<file path="config.mk">
export PLATFORM = ihp-sg13g2
export DESIGN_NAME = cursor_ctrl
export DESIGN_NICKNAME = d
export VERILOG_FILES = /design/src/rtl/vector_pkg.sv /design/src/rtl/cursor_axis.sv /design/src/rtl/cursor_ctrl.sv
export SDC_FILE = /design/constraint.sdc
export NUM_CORES = 1
export LEC_CHECK = 0
export BUFFER_PORTS_ARGS = -buffer_cell sg13g2_buf_2
export CORE_ASPECT_RATIO = 0.7
export CORE_MARGIN = 17
export CORE_UTILIZATION = 40
export DETAILED_ROUTE_END_ITERATION = 10
export HOLD_SLACK_MARGIN = 0.02
export PLACE_DENSITY = 0.6
export SLEW_MARGIN = 25
export SYNTH_ARGS = -nofsm -noshare
export SYNTH_HDL_FRONTEND = slang
export SYNTH_SLANG_ARGS = --single-unit
</file>
<file path="constraint.sdc">
create_clock -name clk -period 2.9 [get_ports clk]
set_clock_uncertainty 0.1 [all_clocks]
set_input_delay 0.145 -clock clk [delete_from_list [all_inputs] [get_ports clk]]
set_output_delay 0.145 -clock clk [all_outputs]
set_load 0.05 [all_outputs]
</file>
<file path="src/rtl/vector_pkg.sv">
// Shared types and screen constants for the cursor/click front end.
package vector_pkg;

  typedef enum logic [1:0] {ARMED, COOLDOWN, WAIT_RELEASE} click_state_t;

  localparam int SCREEN_MIN = 0;
  localparam int SCREEN_MAX = 255;

endpackage

</file>
<file path="src/rtl/cursor_axis.sv">
// One cursor axis: scale the delta, add it to the position, clamp, and register.
module cursor_axis
  import vector_pkg::*;
#(
  parameter int OUT_WIDTH   = 8,
  parameter int DELTA_WIDTH = 9,
  parameter int SHIFT       = 1,
  parameter int MIN         = SCREEN_MIN,
  parameter int MAX         = SCREEN_MAX,
  parameter int RESET       = 128
) (
  input  logic                   clk,
  input  logic                   rst,
  input  logic                   valid,
  input  logic [DELTA_WIDTH-1:0] delta,
  input  logic                   recenter,
  output logic [OUT_WIDTH-1:0]   cursor
);

  // Wide enough that no 8-bit position plus 9-bit delta can overflow.
  localparam int SW = OUT_WIDTH + DELTA_WIDTH + 1;
  localparam logic signed [SW-1:0] MIN_S = SW'(MIN);
  localparam logic signed [SW-1:0] MAX_S = SW'(MAX);

  logic signed [DELTA_WIDTH-1:0] d;
  logic signed [SW-1:0]          d_ext;
  logic signed [SW-1:0]          cur_ext;
  logic signed [SW-1:0]          sum;
  logic [OUT_WIDTH-1:0]          nxt;

  assign d       = $signed(delta) >>> SHIFT;
  assign d_ext   = {{(SW-DELTA_WIDTH){d[DELTA_WIDTH-1]}}, d};
  assign cur_ext = {{(SW-OUT_WIDTH){1'b0}}, cursor};
  assign sum     = cur_ext + d_ext;

  // Saturate at the axis bounds instead of wrapping.
  always_comb begin
    nxt = sum[OUT_WIDTH-1:0];
    if (sum < MIN_S)      nxt = OUT_WIDTH'(MIN);
    else if (sum > MAX_S) nxt = OUT_WIDTH'(MAX);
  end

  // Position register; recenter wins over a same-cycle packet.
  always_ff @(posedge clk or negedge rst) begin
    if (!rst)          cursor <= OUT_WIDTH'(RESET);
    else if (recenter) cursor <= OUT_WIDTH'(RESET);
    else if (valid)    cursor <= nxt;
  end

endmodule

</file>
<file path="src/rtl/cursor_ctrl.sv">
// Mouse packets -> absolute cursor plus a rate-limited one-cycle fire pulse.
module cursor_ctrl
  import vector_pkg::*;
#(
  parameter int OUT_WIDTH       = 8,
  parameter int DELTA_WIDTH     = 9,
  parameter int SHIFT           = 1,
  parameter int X_MIN           = SCREEN_MIN,
  parameter int X_MAX           = SCREEN_MAX,
  parameter int Y_MIN           = SCREEN_MIN,
  parameter int Y_MAX           = SCREEN_MAX,
  parameter int X_RESET         = 128,
  parameter int Y_RESET         = 128,
  parameter int COOLDOWN_CYCLES = 20_000_000
) (
  input  logic                   clk,
  input  logic                   rst,
  input  logic                   mouse_valid,
  input  logic [DELTA_WIDTH-1:0] mouse_dx,
  input  logic [DELTA_WIDTH-1:0] mouse_dy,
  input  logic                   mouse_left,
  input  logic                   enable,
  input  logic                   recenter,
  output logic [OUT_WIDTH-1:0]   xcursor,
  output logic [OUT_WIDTH-1:0]   ycursor,
  output logic                   button_click,
  output logic                   cooldown_busy
);

  localparam int CW = (COOLDOWN_CYCLES > 1) ? $clog2(COOLDOWN_CYCLES) : 1;

  click_state_t  state;
  logic [CW-1:0] cnt;
  logic          left_q;

  cursor_axis #(
    .OUT_WIDTH(OUT_WIDTH), .DELTA_WIDTH(DELTA_WIDTH), .SHIFT(SHIFT),
    .MIN(X_MIN), .MAX(X_MAX), .RESET(X_RESET)
  ) u_x (
    .clk(clk), .rst(rst), .valid(mouse_valid), .delta(mouse_dx),
    .recenter(recenter), .cursor(xcursor)
  );

  // Positive dy moves the cursor up, i.e. toward larger y.
  cursor_axis #(
    .OUT_WIDTH(OUT_WIDTH), .DELTA_WIDTH(DELTA_WIDTH), .SHIFT(SHIFT),
    .MIN(Y_MIN), .MAX(Y_MAX), .RESET(Y_RESET)
  ) u_y (
    .clk(clk), .rst(rst), .valid(mouse_valid), .delta(mouse_dy),
    .recenter(recenter), .cursor(ycursor)
  );

  // Click FSM: fire on a press when armed, lock out for the cooldown, and
  // require a release before re-arming if the button is still held.
  always_ff @(posedge clk or negedge rst) begin
    if (!rst) begin
      state         <= ARMED;
      cnt           <= '0;
      left_q        <= 1'b0;
      button_click  <= 1'b0;
      cooldown_busy <= 1'b0;
    end else begin
      button_click <= 1'b0;
      if (mouse_valid) left_q <= mouse_left;
      case (state)
        ARMED: begin
          if (mouse_valid && mouse_left && enable) begin
            button_click  <= 1'b1;
            cooldown_busy <= 1'b1;
            cnt           <= CW'(COOLDOWN_CYCLES - 1);
            state         <= COOLDOWN;
          end
        end
        COOLDOWN: begin
          if (cnt == '0) begin
            cooldown_busy <= 1'b0;
            state         <= left_q ? WAIT_RELEASE : ARMED;
          end else begin
            cnt <= cnt - CW'(1);
          end
        end
        WAIT_RELEASE: begin
          if (mouse_valid && !mouse_left) state <= ARMED;
        end
        default: state <= ARMED;
      endcase
    end
  end

endmodule

</file>
==> flow_metrics.py, run 1 <==
metrics = {
    "drt": {
        "first_iter_violations": 135,
        "vias": 2809,
        "wl_um": 10200,
        "antenna_left": 0,
        "drt-vias-per-instance": 6.37,
        "drt_first_pass_iters": 4,
        "drc": 0,
        "wire_per_inst_um": 23.1,
    },
    "synth": {
        "mappedNetlistArea_sq_um": 5460,
        "yosys.area.top_type": "dfrbpq_1",
        "ys_warn_count": 1,
        "ys_ff_latch": 46,
        "synthCells": 382,
        "synth.net_count": 406,
        "yosysSeqAreaShare_pct": 41.3,
        "syn_area_per_cell_sq_um": 14.3,
        "yosysTopAreaCellShare_pct": 41.3,
        "yosysUniqueCellTypes": 33,
        "synth.top_cells.by_area": "dfrbpq_1 41%, o21ai_1 9.0%, nor2_1 5.1%",
    },
    "critical_path": {
        "cp_num_buf_inv": 1,
        "rr_startpoint": "cnt[1]$_DFFE_PN0P_",
        "max_stage_delay_ns": 0.31,
        "crit_slowest_cell": "nor4_2",
        "cp-end-kind": "flop",
        "worst_setup_path_start_kind": "flop",
        "path_max_fanout": 8,
        "r2r_cells": 8,
        "rr_endpoint": "cnt[15]$_DFFE_PN0P_",
        "path_class": "reg2reg",
        "critical_path_arrival_ns": 1.97,
        "path_cells": "nor4_2 > nand4_1 > nor4_2 > and3_1 > o21ai_1 > buf_1 > o21ai_1 > mux2_1",
        "required_ns": 2.86,
        "rrSetupSlack_ns": 0.89,
        "critical-path-top-delay-family": "simple AND/OR/NAND/NOR gates",
    },
    "floorplan": {
        "boundaryPins": 42,
        "num_rows": 25,
        "die_w_um": 174,
        "die_y_um": 132,
        "die_area_sq_um": 22900,
        "core_sq_um": 13200,
        "start_util_pct": 41.5,
        "nWellTaps": 0,
    },
    "global_route": {
        "use_metal2_pct": 14.2,
        "grtUsagemetal3_pct": 11.1,
        "grt_max_degree": 9,
        "grt-busiest-layer": "Metal2",
        "globalRoutemetal4Util_pct": 0,
        "overflow": 0,
        "grt_pass1_wl_um": 16900,
        "grtUsageTotal_pct": 6.24,
        "antenna_found_initial": 0,
        "grt_pass1_vias": 2890,
    },
    "sta": {
        "worst_slew_pin_slew_ns": 0.389,
        "slew_headroom_pct": 84.5,
        "tns_ns": 0,
        "setup_viol": 0,
        "drv_fanout": 0,
        "rsz0062_at_grt": "no",
        "timing.hold.ws_ns": 0.0784,
        "slew_viol_final": 0,
        "finalHoldViolations": 0,
        "clock.fmax_mhz": 497,
        "period_share_pct": 69.3,
        "min_period_ns": 2.01,
    },
    "worst_hold_path": {
        "holdPathStages": 2,
        "whs_endpoint": "left_q$_DFFE_PN0P_",
        "worstHoldStart": "mouse_left",
        "worstHoldPathType": "in2reg",
    },
    "power": {
        "p_leak_nw": 466,
        "p_per_area_nw_per_um2": 282,
        "ir_drop_uv": 4640,
    },
    "placed_design": {
        "place_hpwl_um": 7930,
        "gp_congestion": 0.502,
        "io_buffers": 39,
    },
    "clock_network": {
        "cts.sinks": 46,
        "cts_root_buf": "buf_8",
        "cts_max_path_buffers": 2,
        "clk_pin_slew_ns": 0.03,
        "h-tree-depth": 3,
        "cts_buffers": 9,
        "cts-resized-gates": 0,
        "cts_tree": "done",
        "clock_latency_ns": 0.17,
    },
    "finish": {
        "antenna_cells": 0,
        "syn_to_final_growth_pct": 10.8,
        "nets": 465,
        "drive_gt1_share_pct": 12.2,
    },
    "status": {
        "status": "finished, final reports clean",
    },
    "flow_run": {
        "maxCapViolCount": 0,
    },
}
## kinds of logic (layout without fill, tap and decap cells)
family	count (synthesis)	in the layout	share of synthesized area, %
flops	46	46	41.3
compound gates	104	104	19.1
xor+xnor	10	10	2.66
buf+inv	40	99	5.52
mux	3	3	0.997
simple gates	179	179	30.5
## layer usage
layer   wire length (um)  vias up
Metal1                 -     1507
Metal2              4920     1276
Metal3              5180       24
Metal4                63        2
Metal5                24        -
## per-stage QoR
stage	util (%)	power (mW)	area (sq um)	cells	setup slack, ns
6_report	46.0	1.71	6050	441	0.889
5_1_grt	46.0	1.79	6050	441	0.687
4_1_cts	46.0	1.72	6050	441	0.852
3_5_place_dp	44.2	1.32	5810	429	0.857
3_3_place_gp	44.2	1.32	5810	429	0.940
2_1_floorplan	-	1.24	5460	382	1.27
## sequential cells by signal, summed over array words and instances (netlist names)
signal / flops
button_click: 1
cnt: 25
cooldown_busy: 1
left_q: 1
state: 2
u_x.cursor: 8
u_y.cursor: 8
## worst max path at each step
stage	startpoint	end	slack [ns]	cells past startpoint
after CTS	cnt[1]$_DFFE_PN0P_	cnt[9]$_DFFE_PN0P_	0.85	8
final	cnt[1]$_DFFE_PN0P_	cnt[15]$_DFFE_PN0P_	0.89	8
after floorplan	u_x.cursor[1]$_DFFE_PN0P_	u_x.cursor[5]$_DFFE_PN0P_	1.27	8
after global routing	cnt[1]$_DFFE_PN0P_	cnt[9]$_DFFE_PN0P_	0.69	8
after detailed placement	cnt[1]$_DFFE_PN0P_	cnt[9]$_DFFE_PN0P_	0.86	8
after global placement	cnt[1]$_DFFE_PN0P_	cnt[15]$_DFFE_PN0P_	0.94	8
## synth_stat cells
| cell | number |
|---|---|
| nor4_2 | 2 |
| nor4_1 | 6 |
| a221oi_1 | 8 |
| or2_1 | 7 |
| a21o_1 | 11 |
| inv_1 | 28 |
| o21ai_1 | 54 |
| nand3_1 | 15 |
| nor3_1 | 19 |
| nor2_1 | 38 |
| or2_2 | 1 |
| nor2b_1 | 5 |
| or4_1 | 1 |
| and2_1 | 11 |
| nand2_1 | 29 |
| a22oi_1 | 9 |
| and4_1 | 5 |
| xnor2_1 | 5 |
| buf_1 | 6 |
| mux2_1 | 3 |
| buf_4 | 4 |
| a21oi_1 | 22 |
| or3_1 | 6 |
| dfrbpq_1 | 46 |
| nand2b_1 | 11 |
| and4_2 | 1 |
| nand3b_1 | 5 |
| and3_1 | 7 |
| nor2_2 | 1 |
| nand2_2 | 1 |
| nand4_1 | 8 |
| buf_8 | 2 |
| xor2_1 | 5 |
## where the power goes
group          switching (mW)  total, mW  internal, mW
logic                   0.208      0.330         0.121
registers              0.0550      0.989         0.934
clock network           0.160      0.390         0.230
## cell type report
type / instances / area (sq um)
timing repair buffer: 60 / 515
multi-input combinational: 296 / 2910
clock inverter: 2 / 10.9
sequential: 46 / 2250
fill: 826 / 7100
clock buffer: 9 / 212
inverter: 28 / 152
## what timing repair did
action,4_1_cts,5_1_grt
hold buffers,1,0
endpoints found under the hold margin,1,0
setup buffers,0,0
## worst register-to-register path: cells and delay by family, from the launching register on
family / cells / stage delay [ns]
buf+inv: 1 / 0.21
simple gates: 4 / 0.98
mux: 1 / 0.11
compound gates: 2 / 0.28
flops: 1 / 0.22
## cells in the final DEF (no fill, tap or decap), drive strengths merged
master / Yosys / routed
a21o: 11 / 11
a21oi: 22 / 22
a221oi: 8 / 8
a22oi: 9 / 9
and2: 11 / 11
and3: 7 / 7
and4: 6 / 6
buf: 12 / 68
dfrbpq: 46 / 46
dlygate4sd3: 0 / 1
inv: 28 / 30
mux2: 3 / 3
nand2: 30 / 30
nand2b: 11 / 11
nand3: 15 / 15
nand3b: 5 / 5
nand4: 8 / 8
nor2: 39 / 39
nor2b: 5 / 5
nor3: 19 / 19
nor4: 8 / 8
o21ai: 54 / 54
or2: 8 / 8
or3: 6 / 6
or4: 1 / 1
xnor2: 5 / 5
xor2: 5 / 5
(Power assumes the default switching activity.)
==> inputs of run 2 (changes only) <==
Clock period 2.9 ns to 1.95 ns, I/O delays scaled along.
==> run 2 against run 1 <==
  * Final cell count rose by 1.4%
  * Largest cell class unchanged
  * Largest power group unchanged
  * Non-clock buffer count rose by 6
  * Register-to-register slack got worse by 0.74 ns
  * Worst setup slack got worse by 0.74 ns
  * Critical endpoint unchanged
==> flow_metrics.py, run 2 (synthesized netlist as in run 1, its figures left out) <==
metrics = {
    "clock_network": {
        "cts_setup_buffers": 0,
        "cts_tree": "done",
        "cts_root_buf": "buf_8",
        "cts_max_path_buffers": 2,
        "cts_buffers": 9,
        "h-tree-depth": 3,
        "clk_pin_slew_ns": 0.03,
        "clock_latency_ns": 0.18,
        "cts_hold_buf": 0,
        "cts.sinks": 46,
        "cts-resized-gates": 0,
    },
    "finish": {
        "fillers": 827,
        "largest_registers": "cnt (25), u_x.cursor (8), u_y.cursor (8)",
        "regMostFlops": "cnt",
        "regArea_sq_um": 2250,
        "syn_to_final_growth_pct": 11.5,
        "final_common_cell": "o21ai_1",
        "post-route-util_pct": 46.3,
        "layout_common_cells": "54 x o21ai_1, 46 x dfrbpq_1, 40 x buf_2",
        "drive_gt1_share_pct": 12.3,
        "multiInputGateArea_sq_um": 2910,
        "largest_reg_flops": 25,
        "nets": 471,
        "antenna_cells": 0,
    },
    "global_route": {
        "grt_pass1_wl_um": 17800,
        "antenna_found_initial": 0,
        "overflow": 0,
        "grt_max_degree": 9,
        "grtUsageTotal_pct": 6.54,
        "grt_pass1_vias": 3008,
    },
    "floorplan": {
        "die_w_um": 174,
        "die_area_sq_um": 22900,
        "boundaryPins": 42,
        "die_y_um": 132,
        "nWellTaps": 0,
        "core_sq_um": 13200,
        "num_rows": 25,
        "start_util_pct": 41.5,
    },
    "critical_path": {
        "rr_endpoint": "cnt[15]$_DFFE_PN0P_",
        "required_ns": 1.91,
        "path_max_fanout": 8,
        "crit_start": "cnt[1]$_DFFE_PN0P_",
        "cp-end-kind": "flop",
        "r2r_cells": 8,
        "worst_setup_path_start_kind": "flop",
        "rr_startpoint": "cnt[1]$_DFFE_PN0P_",
        "path_class": "reg2reg",
        "critical_path_arrival_ns": 1.76,
        "rrSetupSlack_ns": 0.15,
    },
    "worst_hold_path": {
        "whs_endpoint": "left_q$_DFFE_PN0P_",
        "holdPathStages": 2,
        "worstHoldStart": "mouse_left",
        "worstHoldPathType": "in2reg",
    },
    "drt": {
        "drc": 0,
        "vias": 2873,
        "wire_per_inst_um": 24.0,
        "drt_first_pass_iters": 4,
        "wl_um": 10700,
        "antenna_left": 0,
        "first_iter_violations": 145,
        "drt-vias-per-instance": 6.43,
    },
    "sta": {
        "rsz0062_at_grt": "no",
        "slew_viol_final": 0,
        "min_period_ns": 1.80,
        "clock.fmax_mhz": 554,
        "timing.hold.ws_ns": 0.0431,
        "period_share_pct": 92.5,
        "layout_setup_ws_ns": 0.146,
        "drv_fanout": 0,
        "tns_ns": 0,
        "setup_viol": 0,
        "finalHoldViolations": 0,
        "worst_slew_pin_slew_ns": 0.404,
        "slew_headroom_pct": 83.9,
    },
    "placed_design": {
        "io_buffers": 39,
        "gp_congestion": 0.514,
        "place_hpwl_um": 8350,
        "post-place-ws_ns": 0.175,
    },
    "power": {
        "fin_total_pwr_mw": 2.55,
        "p_leak_nw": 465,
        "clkPwrFrac_pct": 22.8,
        "power_frac_seq_pct": 57.7,
        "ir_drop_uv": 5090,
        "p_sw_share_pct": 25.0,
        "p_int_mw": 1.91,
        "p_switching_mw": 0.637,
        "combPwrFrac_pct": 19.6,
        "p_per_area_nw_per_um2": 419,
    },
    "flow_run": {
        "maxCapViolCount": 0,
    },
    "status": {
        "status": "finished, final reports clean",
    },
}
[run 2: critical path: stages, from the launching register on]
cell and delay, ns:
dfrbpq_1 0.23, nor4_2 0.20, nand4_1 0.21, nor4_2 0.17
and3_1 0.19, o21ai_1 0.23, buf_1 0.19, o21ai_1 0.06
mux2_1 0.11
[run 2: final cells by class]
cell class	count	area share, %
Sequential cell	46	37.0
Inverter	28	2.50
Timing Repair Buffer	66	9.06
Multi-Input combinational cell	296	47.7
Clock buffer	9	3.49
Clock inverter	2	0.179
[run 2: stage by stage]
step / instance area [sq um] / std cells
CTS: 6090 / 447
floorplan: 5460 / 382
global placement: 5860 / 436
global route: 6090 / 447
detailed placement: 5860 / 436
finish: 6090 / 447
[run 2: worst max path at each step]
stage                     slack [ns]  cells past startpoint                   endpoint
after floorplan                 0.32                      8  u_x.cursor[5]$_DFFE_PN0P_
after global placement          0.19                      8        cnt[15]$_DFFE_PN0P_
after detailed placement        0.18                      8        cnt[15]$_DFFE_PN0P_
after CTS                       0.16                      8        cnt[15]$_DFFE_PN0P_
after global routing           0.006                      8        cnt[15]$_DFFE_PN0P_
final                           0.15                      8        cnt[15]$_DFFE_PN0P_
[run 2: power by group through the flow]
stage                     registers [mW]  logic (mW)  clock network [mW]
after detailed placement            1.48       0.499                   0
after global routing                1.49       0.553               0.632
after CTS                           1.47       0.500               0.596
after global placement              1.48       0.488                   0
final                               1.47       0.499               0.581
after floorplan                     1.51       0.325                   0
[run 2: per-layer routing]
| metal | share of wire (%) | vias up | GRT usage [%] | routed length, um |
|---|---|---|---|---|
| Metal2 | 46 | 1314 | 14.1 | 4920 |
| Metal1 | - | 1521 | - | - |
| Metal3 | 52 | 36 | 12.2 | 5620 |
| Metal4 | 1.4 | 2 | 0 | 154 |
| Metal5 | 0.12 | - | 0 | 13 |
==> inputs of run 3 (changes only) <==
Settings changed: CELL_PAD_IN_SITES_DETAIL_PLACEMENT set to 0, CELL_PAD_IN_SITES_GLOBAL_PLACEMENT set to 1, PLACE_DENSITY 0.6 to 0.74.
==> run 3 against run 2 <==
  * Utilization increased by 0.36 points
  * Critical path depth increased by 1
  * Die area unchanged
  * Combinational power increased by 3%
  * Power increased by 0.36%
  * Largest power group unchanged
  * Worst hold slack improved by 0.0018 ns
  * Sequential power about the same
  * Sequential cell count unchanged
  * Critical endpoint is now cnt[5]$_DFFE_PN0P_
  * Fmax increased by 0.90%
  * Final area increased by 0.78%
==> flow_metrics.py, run 3 (synthesized netlist as in run 1, its figures left out) <==
metrics = {
    "drt": {
        "wire_per_inst_um": 23.4,
        "wl_um": 10500,
        "vias": 2849,
        "wl_metal2_um": 5050,
        "drt_first_pass_iters": 4,
        "drt-vias-per-instance": 6.33,
        "first_iter_violations": 135,
        "antenna_left": 0,
        "drc": 0,
        "route.metal3.wl_um": 5410,
        "metal4WireLength_um": 73,
    },
    "sta": {
        "rsz0062_at_grt": "no",
        "slew_headroom_pct": 82.0,
        "layout_setup_ws_ns": 0.162,
        "period_share_pct": 91.7,
        "drv_fanout": 0,
        "slew_viol_final": 0,
        "clock.fmax_mhz": 559,
        "worst_slew_pin_slew_ns": 0.451,
        "setup_viol": 0,
        "tns_ns": 0,
        "timing.hold.ws_ns": 0.0449,
        "min_period_ns": 1.79,
        "finalHoldViolations": 0,
    },
    "power": {
        "fin_total_pwr_mw": 2.56,
        "p_switching_mw": 0.638,
        "ir_drop_uv": 3820,
        "p_sw_share_pct": 24.9,
        "power_frac_seq_pct": 57.3,
        "p_leak_nw": 463,
        "p_per_area_nw_per_um2": 418,
        "p_int_mw": 1.92,
        "combPwrFrac_pct": 20.0,
        "clkPwrFrac_pct": 22.8,
    },
    "critical_path": {
        "r2r_cells": 9,
        "cp.depth": 9,
        "max_stage_delay_ns": 0.23,
        "path_cells": "nor4_2 > nand4_1 > nor4_2 > and3_1 > o21ai_1 > buf_1 > buf_2 > o21ai_1 > a22oi_1",
        "critical-path-top-delay-family": "simple AND/OR/NAND/NOR gates",
        "worst_setup_path_start_kind": "flop",
        "path_class": "reg2reg",
        "cp-end-kind": "flop",
        "required_ns": 1.90,
        "crit_slowest_cell": "nor4_2",
        "rrSetupSlack_ns": 0.16,
        "rr_endpoint": "cnt[5]$_DFFE_PN0P_",
        "path_max_fanout": 7,
        "cp_num_buf_inv": 2,
        "critical_path_arrival_ns": 1.74,
        "rr_startpoint": "cnt[1]$_DFFE_PN0P_",
    },
    "global_route": {
        "overflow": 0,
        "grt_max_degree": 9,
        "grt_pass1_wl_um": 17000,
        "grt_pass1_vias": 2933,
        "grtUsageTotal_pct": 6.30,
        "antenna_found_initial": 0,
    },
    "finish": {
        "regMostFlops": "cnt",
        "syn_to_final_growth_pct": 12.3,
        "antenna_cells": 0,
        "drive_gt1_share_pct": 12.4,
        "nets": 474,
        "layout_common_cells": "54 x o21ai_1, 46 x dfrbpq_1, 40 x buf_2",
        "largest_registers": "cnt (25), u_x.cursor (8), u_y.cursor (8)",
        "stdcell_area_sq_um": 6130,
        "fillers": 815,
        "largest_reg_flops": 25,
        "final_common_cell": "o21ai_1",
    },
    "worst_hold_path": {
        "whs_endpoint": "left_q$_DFFE_PN0P_",
        "worstHoldStart": "mouse_left",
        "worstHoldPathType": "in2reg",
        "holdPathStages": 2,
    },
    "clock_network": {
        "cts_max_path_buffers": 2,
        "clk_pin_slew_ns": 0.03,
        "cts_root_buf": "buf_8",
        "h-tree-depth": 3,
        "clock_latency_ns": 0.17,
        "cts_buffers": 9,
        "cts.sinks": 46,
        "cts_tree": "done",
        "cts-resized-gates": 0,
    },
    "floorplan": {
        "die_y_um": 132,
        "die_area_sq_um": 22900,
        "num_rows": 25,
        "die_w_um": 174,
        "boundaryPins": 42,
        "start_util_pct": 41.5,
        "core_sq_um": 13200,
        "nWellTaps": 0,
    },
    "status": {
        "status": "finished, final reports clean",
    },
    "placed_design": {
        "post-place-ws_ns": 0.161,
        "place_hpwl_um": 8140,
        "gp_congestion": 0.503,
        "io_buffers": 39,
        "dpl_cell_area_sq_um": 5890,
    },
    "flow_run": {
        "maxCapViolCount": 0,
    },
}
-- run 3: cell types whose count changed in the layout (fill, tap and decap cells not counted) --
cell | before | now
buf_8 | 9 | 10
dlygate4sd3_1 | 0 | 1
buf_1 | 26 | 27
-- run 3: worst register-to-register path, delay by kind of cell (launching register included) --
family,cells,stage delay (ns)
AO/OA/AOI/OAI,3,0.24
buffers and inverters,2,0.27
flip-flops,1,0.22
AND/OR/NAND/NOR,4,0.84
-- run 3: worst max path at each step --
stage | start | end | slack [ns]
2_1_floorplan | u_x.cursor[1]$_DFFE_PN0P_ | u_x.cursor[5]$_DFFE_PN0P_ | 0.32
3_5_place_dp | cnt[1]$_DFFE_PN0P_ | cnt[6]$_DFFE_PN0P_ | 0.16
5_1_grt | cnt[1]$_DFFE_PN0P_ | cnt[5]$_DFFE_PN0P_ | 0.009
6_report | cnt[1]$_DFFE_PN0P_ | cnt[5]$_DFFE_PN0P_ | 0.16
4_1_cts | cnt[1]$_DFFE_PN0P_ | cnt[5]$_DFFE_PN0P_ | 0.15
3_3_place_gp | cnt[1]$_DFFE_PN0P_ | cnt[5]$_DFFE_PN0P_ | 0.19
-- run 3: cell type report --
cell class / instances / area [sq um] / area share, %
multi-input cells: 296 / 2910 / 47.4
repair buffers: 69 / 599 / 9.76
flip-flops and latches: 46 / 2250 / 36.7
inverters: 28 / 152 / 2.48
clock inverters: 2 / 10.9 / 0.177
clock buffers: 9 / 212 / 3.46
-- run 3: through the flow --
step	instances	utilization, %
finish	450	46.6
detailed placement	438	44.8
global route	450	46.6
CTS	450	46.6
global placement	438	44.8
floorplan	382	-
-- run 3: repair_timing --
item	CTS	global route
setup buffers	0	0
setup endpoints to repair	0	2
hold endpoints to repair	1	0
hold buffers	1	0
-- run 3: per-layer routing --
layer / vias to the layer above / track usage (%) / part of all wire [%]
Metal3: 19 / 11.8 / 51
Metal4: 0 / 0 / 0.69
Metal1: 1525 / - / -
Metal2: 1305 / 13.5 / 48
Metal5: - / 0 / 0
-- run 3: power groups by stage --
| stage | clock network [mW] | registers (mW) | logic [mW] |
|---|---|---|---|
| finish | 0.583 | 1.47 | 0.512 |
| global route | 0.636 | 1.48 | 0.563 |
| CTS | 0.596 | 1.47 | 0.512 |
| detailed placement | 0 | 1.48 | 0.508 |
| global placement | 0 | 1.47 | 0.501 |
| floorplan | 0 | 1.51 | 0.325 |
